--- src/rtl/pep_sll_credit_link.sv ---
// Credit-based SLR crossing: LAT-stage forward pipe into a receive FIFO, credits returned
// through a LAT-stage pipe, and a LAT+1-cycle sideband that carries no flow control.
module pep_sll_credit_link #(
  parameter int DATA_W = 64,
  parameter int SIDE_W = 8,
  parameter int LAT    = 2,
  parameter int DEPTH  = 8,
  parameter int CNT_W  = $clog2(DEPTH + 1)
) (
  input  logic              clk,
  input  logic              s_rst,
  input  logic [DATA_W-1:0] in_data,
  input  logic              in_vld,
  output logic              in_rdy,
  input  logic [SIDE_W-1:0] in_side,
  output logic [DATA_W-1:0] out_data,
  output logic              out_vld,
  input  logic              out_rdy,
  output logic [SIDE_W-1:0] out_side,
  output logic [CNT_W-1:0]  credit_cnt,
  output logic [CNT_W-1:0]  fifo_cnt,
  output logic              error
);

  localparam int PTR_W = $clog2(DEPTH);

  logic              accept;
  logic              pop;
  logic              fifo_wr;
  logic              fifo_full;
  logic              fifo_wr_ok;
  logic              credit_full;
  logic              crd_arrive;

  logic [LAT-1:0]    fwd_vld;
  logic [DATA_W-1:0] fwd_data [LAT];
  logic [LAT-1:0]    crd_pipe;
  logic [SIDE_W-1:0] side_pipe [LAT+1];

  logic [DATA_W-1:0] mem [DEPTH];
  logic [PTR_W-1:0]  wr_ptr;
  logic [PTR_W-1:0]  rd_ptr;

  // Pointers wrap at DEPTH explicitly, so DEPTH need not be a power of two.
  function automatic logic [PTR_W-1:0] ptr_inc(input logic [PTR_W-1:0] p);
    return (p == PTR_W'(DEPTH - 1)) ? '0 : p + PTR_W'(1);
  endfunction

  assign in_rdy      = (credit_cnt != '0);
  assign accept      = in_vld & in_rdy;
  assign credit_full = (credit_cnt == CNT_W'(DEPTH));
  assign crd_arrive  = crd_pipe[LAT-1];

  assign fifo_wr     = fwd_vld[LAT-1];
  assign fifo_full   = (fifo_cnt == CNT_W'(DEPTH));
  assign fifo_wr_ok  = fifo_wr & ~fifo_full;
  assign out_vld     = (fifo_cnt != '0);
  assign pop         = out_vld & out_rdy;
  assign out_data    = out_vld ? mem[rd_ptr] : '0;
  assign out_side    = side_pipe[LAT];

  // NOTE: sequential state uses <= so every stage samples the pre-edge value of its neighbour.
  always_ff @(posedge clk) begin
    if (s_rst) begin
      fwd_vld  <= '0;
      crd_pipe <= '0;
    end else begin
      fwd_vld[0]  <= accept;
      crd_pipe[0] <= pop;
      for (int i = 1; i < LAT; i++) begin
        fwd_vld[i]  <= fwd_vld[i-1];
        crd_pipe[i] <= crd_pipe[i-1];
      end
    end
  end

  // NOTE: payload registers and FIFO storage carry no reset; valids and counts qualify them.
  always_ff @(posedge clk) begin
    if (accept) fwd_data[0] <= in_data;
    for (int i = 1; i < LAT; i++) begin
      if (fwd_vld[i-1]) fwd_data[i] <= fwd_data[i-1];
    end
    if (fifo_wr_ok) mem[wr_ptr] <= fwd_data[LAT-1];
  end

  always_ff @(posedge clk) begin
    if (s_rst) begin
      for (int i = 0; i <= LAT; i++) side_pipe[i] <= '0;
    end else begin
      side_pipe[0] <= in_side;
      for (int i = 1; i <= LAT; i++) side_pipe[i] <= side_pipe[i-1];
    end
  end

  always_ff @(posedge clk) begin
    if (s_rst) begin
      wr_ptr   <= '0;
      rd_ptr   <= '0;
      fifo_cnt <= '0;
    end else begin
      if (fifo_wr_ok) wr_ptr <= ptr_inc(wr_ptr);
      if (pop)        rd_ptr <= ptr_inc(rd_ptr);
      case ({fifo_wr_ok, pop})
        2'b10:   fifo_cnt <= fifo_cnt + CNT_W'(1);
        2'b01:   fifo_cnt <= fifo_cnt - CNT_W'(1);
        default: fifo_cnt <= fifo_cnt;
      endcase
    end
  end

  // Accept and credit arrival in the same cycle cancel; a surplus credit saturates.
  always_ff @(posedge clk) begin
    if (s_rst) begin
      credit_cnt <= CNT_W'(DEPTH);
    end else begin
      case ({accept, crd_arrive})
        2'b10:   credit_cnt <= credit_cnt - CNT_W'(1);
        2'b01:   if (!credit_full) credit_cnt <= credit_cnt + CNT_W'(1);
        default: credit_cnt <= credit_cnt;
      endcase
    end
  end

  always_ff @(posedge clk) begin
    if (s_rst) begin
      error <= 1'b0;
    end else if ((fifo_wr & fifo_full) | (crd_arrive & credit_full)) begin
      error <= 1'b1;
    end
  end

endmodule

--- config.mk ---
export PLATFORM = asap7
export DESIGN_NAME = pep_sll_credit_link
export DESIGN_NICKNAME = d
export VERILOG_FILES = /design/src/rtl/pep_sll_credit_link.sv
export SDC_FILE = /design/constraint.sdc
export NUM_CORES = 1
export LEC_CHECK = 0
export ABC_AREA = 1
export BUFFER_PORTS_ARGS = -buffer_cell BUFx3_ASAP7_75t_R
export CAP_MARGIN = 20
export CORE_MARGIN = 1
export CORE_UTILIZATION = 41
export CORNER = WC
export CTS_CLUSTER_DIAMETER = 8
export DETAILED_ROUTE_END_ITERATION = 6
export GPL_ROUTABILITY_DRIVEN = 0
export REMOVE_ABC_BUFFERS = 1
export SLEW_MARGIN = 10
export SYNTH_ARGS = -nofsm -noshare
export SYNTH_HDL_FRONTEND = slang
export SYNTH_SLANG_ARGS = --single-unit
--- constraint.sdc ---
# times in ps, capacitances in fF
create_clock -name clk -period 645 [get_ports clk]
set_clock_uncertainty 20 [all_clocks]
set_input_delay 32.25 -clock clk [delete_from_list [all_inputs] [get_ports clk]]
set_output_delay 32.25 -clock clk [all_outputs]
set_load 2 [all_outputs]
==> results of run 1 <==
==> final timing paths <==
kind                                         end  slack (ps)  depth (start not counted)
worst min-delay path                 fifo_cnt[3]          18                          9
worst max-delay path                out_data[15]          15                          8
worst min register to register  side_pipe[0][21]          44                          1
worst max register to register        mem[5][46]          74                          9
==> through the flow <==
stage | setup TNS [ps] | hold slack [ps] | power, uW
2_1_floorplan | -265843 | 3.57 | 2400
3_3_place_gp | 0 | 47.1 | 2610
3_5_place_dp | 0 | 47.4 | 2620
4_1_cts | -43.4 | 6.91 | 3520
5_1_grt | -95.9 | 10.9 | 3650
6_report | 0 | 17.6 | 3530
==> routing by layer <==
layer | vias to the layer above | part of all wire, % | global-route usage (%)
M1 | 11300 | - | -
M2 | 15800 | 42 | 22.0
M3 | 1253 | 48 | 19.1
M4 | 174 | 7.6 | 1.81
M5 | 0 | 2.4 | 1.86
M6 | 0 | 0 | 0
M7 | - | 0 | 0
==> repair_timing <==
item / CTS / global route
resized for setup: 26 / 27
pin swaps: 0 / 2
setup buffers: 0 / 6
setup endpoints to repair: 60 / 64
endpoints found under the hold margin: 107 / 0
hold buffers: 374 / 0
cloned: 0 / 8
==> Yosys cell counts, types with 2 or more instances <==
cell type and number:
BUFx2_ASAP7_75t_R 150, AO21x1_ASAP7_75t_R 1003, NAND2x1_ASAP7_75t_R 206, BUFx3_ASAP7_75t_R 48, DFFHQNx1_ASAP7_75t_R 686, BUFx6f_ASAP7_75t_R 10
FAx1_ASAP7_75t_R 2, BUFx4f_ASAP7_75t_R 15, BUFx12f_ASAP7_75t_R 34, OR2x2_ASAP7_75t_R 2, AND3x4_ASAP7_75t_R 5, AO21x2_ASAP7_75t_R 88
AND3x1_ASAP7_75t_R 5, NOR2x1_ASAP7_75t_R 475, NAND3x1_ASAP7_75t_R 2, AND2x2_ASAP7_75t_R 17, AOI21x1_ASAP7_75t_R 78, INVx1_ASAP7_75t_R 99
XOR2x2_ASAP7_75t_R 3, OAI21x1_ASAP7_75t_R 8, OA21x2_ASAP7_75t_R 199
==> layout by cell type (no fill, tap or decap), types with 2 or more instances in the layout <==
| master | Yosys | routed |
|---|---|---|
| AO21x1_ASAP7_75t_R | 1003 | 1003 |
| DFFHQNx1_ASAP7_75t_R | 686 | 682 |
| NOR2x1_ASAP7_75t_R | 475 | 475 |
| BUFx2_ASAP7_75t_R | 150 | 399 |
| NAND2x1_ASAP7_75t_R | 206 | 206 |
| OA21x2_ASAP7_75t_R | 199 | 199 |
| BUFx3_ASAP7_75t_R | 48 | 167 |
| INVx1_ASAP7_75t_R | 99 | 96 |
| AO21x2_ASAP7_75t_R | 88 | 88 |
| AOI21x1_ASAP7_75t_R | 78 | 78 |
| BUFx16f_ASAP7_75t_R | 0 | 48 |
| BUFx6f_ASAP7_75t_R | 10 | 26 |
| AND2x2_ASAP7_75t_R | 17 | 17 |
| BUFx10_ASAP7_75t_R | 0 | 12 |
| BUFx5_ASAP7_75t_R | 0 | 11 |
| OAI21x1_ASAP7_75t_R | 8 | 8 |
| BUFx4f_ASAP7_75t_R | 15 | 8 |
| BUFx8_ASAP7_75t_R | 0 | 7 |
| AND3x4_ASAP7_75t_R | 5 | 5 |
| AND3x1_ASAP7_75t_R | 5 | 5 |
| BUFx12f_ASAP7_75t_R | 34 | 5 |
| INVx5_ASAP7_75t_R | 1 | 4 |
| DFFHQNx3_ASAP7_75t_R | 0 | 4 |
| XOR2x2_ASAP7_75t_R | 3 | 3 |
| INVx6_ASAP7_75t_R | 0 | 3 |
| CKINVDCx5p33_ASAP7_75t_R | 0 | 3 |
| CKINVDCx8_ASAP7_75t_R | 0 | 3 |
| OR2x2_ASAP7_75t_R | 2 | 2 |
| NAND3x1_ASAP7_75t_R | 2 | 2 |
| INVx8_ASAP7_75t_R | 0 | 2 |
| INVx4_ASAP7_75t_R | 0 | 2 |
| FAx1_ASAP7_75t_R | 2 | 2 |
| CKINVDCx6p67_ASAP7_75t_R | 0 | 2 |
| INVx3_ASAP7_75t_R | 0 | 2 |
==> worst register-to-register path, stage delays in order, from the launching register on <==
cell and delay, ps:
DFFHQNx1_ASAP7_75t_R 118, INVx5_ASAP7_75t_R 28, NOR2x2_ASAP7_75t_R 20, AOI21x1_ASAP7_75t_R 24, BUFx2_ASAP7_75t_R 60, AND2x2_ASAP7_75t_R 57
NAND2x1_ASAP7_75t_R 25, BUFx6f_ASAP7_75t_R 61, NAND2x1_ASAP7_75t_R 89, OA21x2_ASAP7_75t_R 39
==> state kept, by name, indices dropped and copies added, names as in the netlist, 2 cells and up, named ones only <==
signal and flops:
credit_cnt 4, wr_ptr 3, fwd_vld 2, rd_ptr 3, fifo_cnt 4, mem 512, side_pipe 24, crd_pipe 2
fwd_data 128
==> cell families after synthesis <==
logic type      after synthesis
fa+ha+maj                     2
buf+inv                     357
compound gates             1377
xor+xnor                      3
simple gates                715
flops                       686
==> power groups by stage <==
stage	Sequential, uW	Combinational [uW]	Clock (uW)
2_1_floorplan	1470	929	0
3_3_place_gp	1450	1170	0
3_5_place_dp	1450	1180	0
4_1_cts	1420	1230	868
5_1_grt	1430	1320	901
6_report	1420	1250	858
==> final cells by class <==
type / count / area (um^2) / share of cell area [%]
Multi-Input combinational cell: 2097 / 191 / 39.8
Timing Repair inverter: 1 / 0.0875 / 0.0182
Tap cell: 296 / 8.63 / 1.80
Clock buffer: 66 / 17.3 / 3.60
Inverter: 100 / 4.68 / 0.973
Sequential cell: 686 / 200 / 41.6
Timing Repair Buffer: 618 / 53.2 / 11.1
Clock inverter: 21 / 5.19 / 1.08
==> impl_summary.md, run 1 <==
Synth
Summing the areas of all xor and xnor instances in the mapped netlist gives less than 1% of the synthesized area. The post-synthesis register bit count is 686. In this run the biggest area consumer among cell types represents 47.3% of the synthesized area. The cell count after synthesis came out at about 3,100. The combinational family with the most area after synthesis is compound AO/OA/AOI/OAI gates. Of the total synthesized cell area, the portion taken by AND, OR, NAND and NOR gates is 15.0%. During synthesis, Yosys emitted a total of 2 warnings. Ranked by total cell area, the synthesized netlist is headed by DFFHQNx1_ASAP7_75t_R (47%), AO21x1_ASAP7_75t_R (21%), NOR2x1_ASAP7_75t_R (9.8%). The sequential element share of the synthesized area is 47.3%. The area share of fa/ha/maj cells after synthesis is 0.0965%.

The distinct cell type count after synthesis is 26. After synthesis, the share of flip-flops with an asynchronous set or reset is 0%. The most used flip-flop cell after synthesis is DFFHQNx1_ASAP7_75t_R. Summing the areas of all compound-gate instances in the mapped netlist gives 30.1% of the synthesized area. Averaged over all synthesized cells, the footprint is 0.135 um^2. The dominant cell type by area after synthesis is DFFHQNx1_ASAP7_75t_R.

Summing every instance area after synthesis gives 423 um^2.

Timing
The timing-limited maximum frequency is roughly 1.6 GHz. The final worst-path setup slack is 15.5 ps. The number of endpoints with negative hold slack in the final report is 0. The worst-margin pin slew is 266 ps. The max-slew violation total from the final report was 0. The number of failing setup endpoints in the final timing report is 0. Subtracting the final worst setup slack from the clock period gives 630 ps. In this run the tightest slew margin relative to its limit is around 17%. Setup repair after global routing could not meet its margin everywhere. The post-route clock period utilization is between 90% and 100%.

Worst hold path
In this run the most critical hold path is launched from out_rdy. The type of the most critical hold path is in -> reg.

Run
The number of maximum-capacitance constraint violations is 0.

Routing
The first detailed-routing pass took 4 iterations. Using the TritonRoute via totals, the vias-per-cell ratio works out to 7.34. The violation count after the first detailed-routing iteration is between 500 and 600. Dividing the detail-routed wire length by the instance count gives 2.36 um. For this run, design rule violations remaining after detail routing come to 0.

The detailed router put a total of around 3800 um of wire on M2. After detailed routing, the M3 layer carries 4450 um of wire. In the detailed route, the total length drawn on M4 is 699 um.

The number of routed nets with antenna violations is 0. The post-detailed-routing wire length is 9190 um. The via count of the routed design is 28,500.

Finish
The number of fill cells in the layout is 4,983. The core occupancy in the finished layout is a little under half. The filler-free cell count of the finished design is 3,885. The number of nets in the layout is 3,629. Relative to the synthesized area, the layout overhead comes to 13.6%. The repair_antennas step left the layout with diodes totalling 0. The finished cells cover around 480 um^2.

In the final layout, the share of cells above drive strength 1 is 28.7%.

Floorplan
The initial utilization of the core area, before any placement, comes to 41.4%. The floorplan has 118 rows. The die footprint is 0.00116 mm^2.

159 I/O pins were placed. In this run the vertical extent of the chip is ~34 um. In this run the standard cell core region covers 0.00102 mm^2. In this run the horizontal extent of the chip is between 30 and 40 um.

Global route
The total global routing track utilization is around 9%. The total overflow left after global routing is 0. The number of global-route vias before repair is 26,900.

The first global-routing pass estimated 14,000 um of wire. The largest net degree at the start of global routing is slightly above 100.

Setup path
STA classifies the critical path startpoint as a flip-flop. The combined buffer and inverter count along the critical path is 4. Counting stages on the worst path, the most repeated cell is AO21x1_ASAP7_75t_R. The launch point of the worst reg-to-reg path is fifo_cnt[2]. STA classifies the critical path endpoint as a primary output. For the worst setup path, the data arrival time is roughly 580 ps. Among all stages on the critical path, the largest delay is contributed by DFFHQNx3_ASAP7_75t_R. The critical path required time is roughly 590 ps. The maximum fanout encountered on the critical timing path is 50.

For this run, the slowest stage of the critical path takes 111 ps. The path type of the worst setup path is reg -> out. Among cell families on the critical path, the largest total delay comes from buffers and inverters. Walking the worst path, the cells encountered are BUFx6f, BUFx6f, BUFx16f, AO21x1, AO21x1, AO21x1, AOI21x1, BUFx3.

Power and ir drop
The analysis attributes to net switching a power of 1120 uW. The clock network burns 24.3% of the power. The portion of total power attributed to sequential cells is 40.2%.

The internal cell power is 2400 uW. The worst vdd rail ir drop is slightly above 4 mV. In this run the power density over the cells is 7330 mW/mm^2. The total leakage power is 6.26 uW. The combinational share of power is 35.5%. The switching portion of total power is 31.9%.

Clocking
The clock net sink count is 686. The maximum clock path buffer count is 3. For the worst-skew pair, the clock arrives at the later sink with an insertion delay of 146 ps.

The number of clock buffers added by TritonCTS is between 40 and 50. TritonCTS built the clock tree. The H-tree depth is 2. The tree is rooted in a BUFx8_ASAP7_75t_R. The post-CTS clock slew at the launch and capture registers of the worst setup and hold paths is ~23 ps.

Placement
Timing analysis after detailed placement gives a worst setup slack of 95.5 ps. The number of buffers inserted by port buffering is 158. The number of placed instances, taps included, is 3,410. The post-detailed-placement half-perimeter wirelength is 5310 um. The post-detailed-placement cell area is roughly 430 um^2.

Status
The run finished with clean final reports.
Power figures use the tool's default switching activity.
==> run 2: changes to the inputs <==
CORE_MARGIN = 0.75   (was 1)
HOLD_SLACK_MARGIN = 6.0   (was default)
==> impl_summary.md, run 2 (synthesized netlist as in run 1, its figures left out) <==
Floorplan
The initial standard-cell utilization of the core is 41.4% (unchanged). The floorplan row count is 118 (unchanged). The core footprint was 0.00102 mm^2 (unchanged). The die footprint was 0.00113 mm^2 (-2.9%). The number of ports placed on the die boundary came to 159 (unchanged). The height of the die came to 33.6 um (-1.5%). The die span in x is 33.6 um (-1.5%).

Routing
The length of routed M4 wiring came to 581 um (-17%). The post-detailed-routing wire length is 8990 um (-2.1%). The via density per instance came to 7.23 (-1.5%). The violation count after the first detailed-routing iteration is 673 (+25%). The number of routed nets with antenna violations is 0 (unchanged). The M3 wire length is 4420 um (-0.49%). The routed wirelength normalized by instance count is 2.31 um (-2.2%). The count of TritonRoute iterations in the first routing pass is 3 (-1). The wire length on M2 was 3820 um (+0.13%). The number of remaining DRC errors came to 0 (unchanged).

The via count of the routed design came to 28,100 (-1.3%).

Global route
The total global routing track utilization is 9.45% (+0.25 points). The remaining global-route overflow is 0 (unchanged). The largest net degree at the start of global routing is 99 (-2.0%). The first-pass GRT wire length was 13,900 um (-0.48%). The number of global-route vias before repair came to 26,700 (-0.61%).

Setup path
The kind of start point of the critical path is a flip-flop. The worst setup path is of the reg -> out kind. The worst path arrival time is 576 ps (about the same).

The maximum fanout encountered on the critical timing path came to 64 (+28%). STA classifies the critical path endpoint as a primary output. The worst reg-to-reg setup slack is 72 ps (-3 ps). The critical path required time was 593 ps (about the same).

Power and ir drop
The net switching power is 1120 uW (-0.15%). The worst vdd rail ir drop came to 3.64 mV (-12%). The portion of total power attributed to sequential cells is 40.2% (about the same).

The power density over cell area came to 7330 mW/mm^2 (about the same). The total power is 3520 uW (-0.12%). The switching portion of total power is 31.9% (about the same).

The combinational share of power is 35.2% (-0.3 points). The power share of the clock group was 24.6% (+0.3 points). The total leakage power came to 6.26 uW (about the same).

The internal cell power is 2390 uW (-0.11%).

Clocking
The clock latency on the worst-skew pair is 147 ps (about the same). The H-tree depth was 2 (unchanged). The clock net sink count is 686 (unchanged).

The number of buffers created by CTS was 47 (unchanged). The maximum clock path buffer count came to 3 (unchanged). The cell sitting at the root of the clock tree is a BUFx8_ASAP7_75t_R. The post-CTS clock slew at the launch and capture registers of the worst setup and hold paths is 23 ps (about the same). The TritonCTS clock tree is built.

Timing
Setup repair after global routing could not meet its margin everywhere. The timing-limited maximum frequency is 1.59 GHz (+0.24%). The minimum period implied by the final worst setup slack was 628 ps (-1.49 ps). The post-route clock period utilization is 97.4% (-0.23 points). The number of endpoints with negative hold slack in the final report was 0 (unchanged).

The worst relative slew slack is 21.6% (+4.8 points). The worst-margin pin slew was 251 ps (-15.5 ps). The number of failing setup endpoints in the final timing report is 0 (unchanged). The max-slew violation total from the final report was 0 (unchanged).

Finish
In the final layout, the registers with the most flip-flops are mem x512, fwd_data x128, side_pipe x24. Leaving out fill and tap cells, the most frequent cells in the layout are AO21x1_ASAP7_75t_R (1,003), DFFHQNx1_ASAP7_75t_R (682), NOR2x1_ASAP7_75t_R (475), BUFx2_ASAP7_75t_R (400), NAND2x1_ASAP7_75t_R (206). The share of final-layout standard cells stronger than drive strength 1 is 28.8% (+0.099 points).

The antenna diode count is 0 (unchanged). Leaving out fill and tap cells, the most frequent cell in the layout is AO21x1_ASAP7_75t_R. The register with the highest flop count is mem.

The number of nets in the layout came to 3,634 (+0.14%). The number of flip-flops in the largest register is 512 (unchanged). The synthesis-to-finish area growth came to 13.6% (about the same). The filler-free cell count of the finished design is 3,890 (+0.13%).

Placement
The post-detailed-placement half-perimeter wirelength is 5280 um (-0.59%). The number of buffers inserted by port buffering is 158 (unchanged). The number of placed cells counting well taps is 3,424 (+0.41%).

Run
The number of maximum-capacitance constraint violations came to 0 (unchanged).

Worst hold path
The type of the most critical hold path is in -> reg.

Status
The run finished with clean final reports.
run 2: cell types whose count changed in the layout (fill, tap and decap cells not counted), moves of 3 or more:
| cell | delta |
|---|---|
| BUFx3_ASAP7_75t_R | +9 |
| BUFx10_ASAP7_75t_R | -6 |
| INVx3_ASAP7_75t_R | +4 |
| BUFx16f_ASAP7_75t_R | -3 |
| BUFx24_ASAP7_75t_R | +3 |
| BUFx6f_ASAP7_75t_R | +3 |
| CKINVDCx6p67_ASAP7_75t_R | +3 |
| CKINVDCx8_ASAP7_75t_R | -3 |
| INVx6_ASAP7_75t_R | +3 |
run 2: final cells by class:
cell class / instances / area [um^2]
timing repair buffer: 623 / 52.4
inverter: 100 / 4.64
sequential: 686 / 200
clock inverter: 27 / 5.92
clock buffer: 60 / 17.2
multi-input combinational: 2097 / 192
fill: 4915 / 541
tap: 296 / 8.63
timing repair inverter: 1 / 0.0875
run 2: metrics by stage:
stage	utilization, %	instance area [um^2]	worst slack, ps	hold slack [ps]	setup TNS [ps]
finish	47.0	481	16.9	19.8	0
global route	47.0	481	-1.98	12.9	-7.00
CTS	46.9	479	1.44	8.28	0
detailed placement	41.9	428	96.3	47.1	0
global placement	41.9	428	104	47.0	0
floorplan	-	396	-2066	3.57	-265843
run 2: critical path: stages (launching register included):
cell                  delay (ps)
DFFHQNx3_ASAP7_75t_R         112
BUFx6f_ASAP7_75t_R            45
BUFx10_ASAP7_75t_R            49
AO21x1_ASAP7_75t_R            52
AO21x1_ASAP7_75t_R            34
AO21x1_ASAP7_75t_R            34
AOI21x1_ASAP7_75t_R           30
BUFx3_ASAP7_75t_R             39
run 2: worst paths after layout:
check                        start                to  cells after the start
setup / recovery         flip-flop      out_data[17]                      7
hold reg to reg   side_pipe[0][13]  side_pipe[0][21]                      1
setup reg to reg       fifo_cnt[2]        mem[5][53]                      9
hold / removal             out_rdy       fifo_cnt[3]                      9
run 2: power by group through the flow:
stage | sequential, uW | clock [uW] | combinational [uW]
floorplan | 1470 | 0 | 929
global placement | 1450 | 0 | 1170
detailed placement | 1450 | 0 | 1180
CTS | 1420 | 878 | 1240
global route | 1420 | 910 | 1310
finish | 1410 | 868 | 1240
run 2: routing by layer:
layer / global-route usage [%] / part of all wire, %
M4: 1.76 / 6.5
M3: 19.8 / 49
M5: 1.32 / 1.9
M2: 22.9 / 42
M6: 0 / 0
M7: 0 / 0
run 2: what timing repair did:
item,4_1_cts,5_1_grt
pin swaps,0,3
gates resized for setup,14,23
hold buffers,374,0
setup endpoints to repair,64,55
cloned,1,1
endpoints found under the hold margin,107,0
setup buffers,3,0
==> run 3: changes to the inputs <==
BUFFER_PORTS_ARGS = default   (was -buffer_cell BUFx3_ASAP7_75t_R)
CORE_ASPECT_RATIO = 2   (was default)
CORE_UTILIZATION = 55   (was 41)
DONT_BUFFER_PORTS = 1   (was default)
PLACE_DENSITY = 0.73   (was default)
==> impl_summary.md, run 3 (synthesized netlist as in run 1, its figures left out) <==
Status
The run finished with clean final reports.

Global route
The remaining global-route overflow came to 0 (unchanged). The number of global-route vias before repair is 26,700 (+0.12%). The total global routing track utilization is 11.9% (+2.4 points).

The largest net degree at the start of global routing is 87 (-12%). The first-pass GRT wire length came to 13,500 um (-2.6%).

Timing
The number of failing setup endpoints in the final timing report is 0 (unchanged). The timing-limited maximum frequency was 1.58 GHz (-0.47%). The number of endpoints with negative hold slack in the final report is 0 (unchanged). The worst relative slew slack is 22.7% (+1.0 points). The worst-margin pin slew is 247 ps (-3.35 ps).

The minimum period implied by the final worst setup slack came to 631 ps (+2.96 ps). The final worst-path setup slack came to 14.0 ps (-2.96 ps). The post-route clock period utilization is 97.8% (+0.46 points). Setup repair after global routing left no endpoint under its margin. The sum of negative setup slack is 0 ps (unchanged).

The max-slew violation total from the final report is 0 (unchanged).

Clocking
The clock net sink count came to 686 (unchanged). The post-CTS clock slew at the launch and capture registers of the worst setup and hold paths is 25 ps (+3 ps). The maximum clock path buffer count is 3 (unchanged).

The clock latency on the worst-skew pair came to 140 ps (-7 ps). The root buffer selected by CTS is BUFx8_ASAP7_75t_R. The number of buffers created by CTS is 35 (-26%). The TritonCTS clock tree is built. The H-tree depth was 2 (unchanged).

Routing
The wire length on M2 was 3070 um (-20%). The number of routed nets with antenna violations came to 0 (unchanged). The via density per instance came to 7.41 (+2.5%). The length of routed M4 wiring is 799 um (+38%). The routed wirelength normalized by instance count was 2.28 um (-1.4%). The post-detailed-routing wire length is 8560 um (-4.8%). The number of remaining DRC errors was 0 (unchanged). The via count of the routed design is 27,800 (-1.0%).

The M3 wire length is 4530 um (+2.3%). The violation count after the first detailed-routing iteration is 669 (-0.59%). The count of TritonRoute iterations in the first routing pass is 4 (+1).

Setup path
The path type of the worst setup path is reg -> out. The maximum fanout encountered on the critical timing path is 75 (+17%). STA classifies the critical path endpoint as a primary output. The kind of cell with the highest combined delay along the critical path is compound AO/OA/AOI/OAI gates. The largest incremental delay on the critical path is 134 ps (+22 ps).

Walking the worst path, the cells encountered are BUFx5, AO21x1, AO21x1, AO21x1, AOI21x1. The slowest cell on the critical path is DFFHQNx3_ASAP7_75t_R. The worst setup path is launched from a flip-flop. The worst path arrival time is 579 ps (+3 ps). The critical path required time was 593 ps (about the same). The most prevalent standard cell on the critical path is AO21x1_ASAP7_75t_R. The combined buffer and inverter count along the critical path was 1 (-2).

Finish
The number of nets in the layout was 3,517 (-3.2%). The synthesis-to-finish area growth is 8.63%. The number of fill cells in the layout is 3,711 (-24%). The antenna diode count is 0 (unchanged).

The register with the most flip-flops in the final layout is mem. The cell area after layout is 460 um^2 (-4.3%). In the layout the commonest cells are AO21x1_ASAP7_75t_R (1,003), DFFHQNx1_ASAP7_75t_R (682), NOR2x1_ASAP7_75t_R (475), BUFx2_ASAP7_75t_R (462), NAND2x1_ASAP7_75t_R (206). Leaving out fill and tap cells, the most frequent cell in the layout is AO21x1_ASAP7_75t_R. The largest registers in the layout are mem x512, fwd_data x128, side_pipe x24.

The core occupancy in the finished layout is 59.9% (+13 points). The share of final-layout standard cells stronger than drive strength 1 is 26.1% (-2.6 points). The number of flip-flops in the largest register is 512 (unchanged).

Worst hold path
The type of the most critical hold path is in -> reg.

Floorplan
The number of ports placed on the die boundary is 159 (unchanged). The core footprint is 767 um^2 (-25%). The height of the die was 40.7 um (+21%). The initial standard-cell utilization of the core is 55.1% (+14 points). The floorplan row count is 145 (+23%). The die footprint is 860 um^2 (-24%). The die span in x is 21.1 um (-37%).

Run
The number of maximum-capacitance constraint violations came to 0 (unchanged).

Placement
The post-detailed-placement half-perimeter wirelength is 4960 um (-6.1%). The worst setup slack after placement is 80.7 ps (-15.6 ps). The post-detailed-placement cell area is 412 um^2 (-3.7%). The number of buffers inserted by port buffering is 0 (-100%).

Power and ir drop
The power density over cell area is 6990 mW/mm^2 (-4.6%). The total leakage power is 5.82 uW (-7.0%). The total power is 3220 uW (-8.7%). The worst vdd rail ir drop is 3.00 mV (-17%).
-- run 3: changes by cell type in the layout (fill, tap and decap cells not counted), moves of 5 or more --
cell,change
CKINVDCx5p33_ASAP7_75t_R,-5
CKINVDCx6p67_ASAP7_75t_R,-5
BUFx3_ASAP7_75t_R,-160
BUFx2_ASAP7_75t_R,+62
BUFx5_ASAP7_75t_R,+9
INVx6_ASAP7_75t_R,-5
BUFx16f_ASAP7_75t_R,-15
-- run 3: routing by layer --
metal  share of wire (%)  up-vias  track usage (%)
M1                     -    11100                -
M2                    36    15200             25.6
M3                    53     1375             26.8
M4                   9.3      142             2.78
M5                   1.9        0             1.95
M6                     0        0                0
M7                     0        -                0
-- run 3: layout make-up --
class | instances | area, um^2 | share of cell area (%)
multi-input cells | 2097 | 192 | 41.7
clock buffers | 51 | 12.8 | 2.79
flip-flops and latches | 686 | 200 | 43.5
inverters | 100 | 4.61 | 1.00
repair buffers | 519 | 40.7 | 8.86
well taps | 290 | 8.46 | 1.84
clock inverters | 13 | 1.40 | 0.304
-- run 3: metrics by stage --
step | hold slack (ps) | cells
detailed placement | 7.96 | 3240
finish | 14.9 | 3756
global route | 7.02 | 3756
CTS | 6.47 | 3755
floorplan | 3.57 | 2883
global placement | 6.71 | 3240
-- run 3: final timing paths --
path | from | to | slack, ps | cells after the start
min | in_data[23] | fwd_data[0][23] | 15 | 6
min reg2reg | crd_pipe[0] | crd_pipe[1] | 46 | 1
max | flip-flop | out_data[12] | 14 | 5
max reg2reg | fifo_cnt[2] | mem[2][52] | 63 | 8
-- run 3: what timing repair did --
item	4_1_cts	5_1_grt
setup endpoints to repair	12	57
hold buffers	451	1
gates resized for setup	5	7
setup buffers	0	0
pin swaps	0	0
hold endpoints to repair	110	1
-- run 3: worst reg2reg max path, stage by stage (launching register included) --
cell,delay [ps]
DFFHQNx1_ASAP7_75t_R,119
INVx5_ASAP7_75t_R,31
NOR2x2_ASAP7_75t_R,21
AOI21x1_ASAP7_75t_R,25
BUFx2_ASAP7_75t_R,61
AND3x4_ASAP7_75t_R,107
BUFx3_ASAP7_75t_R,107
NOR2x1_ASAP7_75t_R,34
AO21x2_ASAP7_75t_R,42
-- run 3: where the power goes --
group / internal [uW] / switching, uW / total [uW]
sequential: 1300 / 113 / 1410
clock: 334 / 338 / 672
combinational: 536 / 589 / 1130
total: 2170 / 1040 / 3220
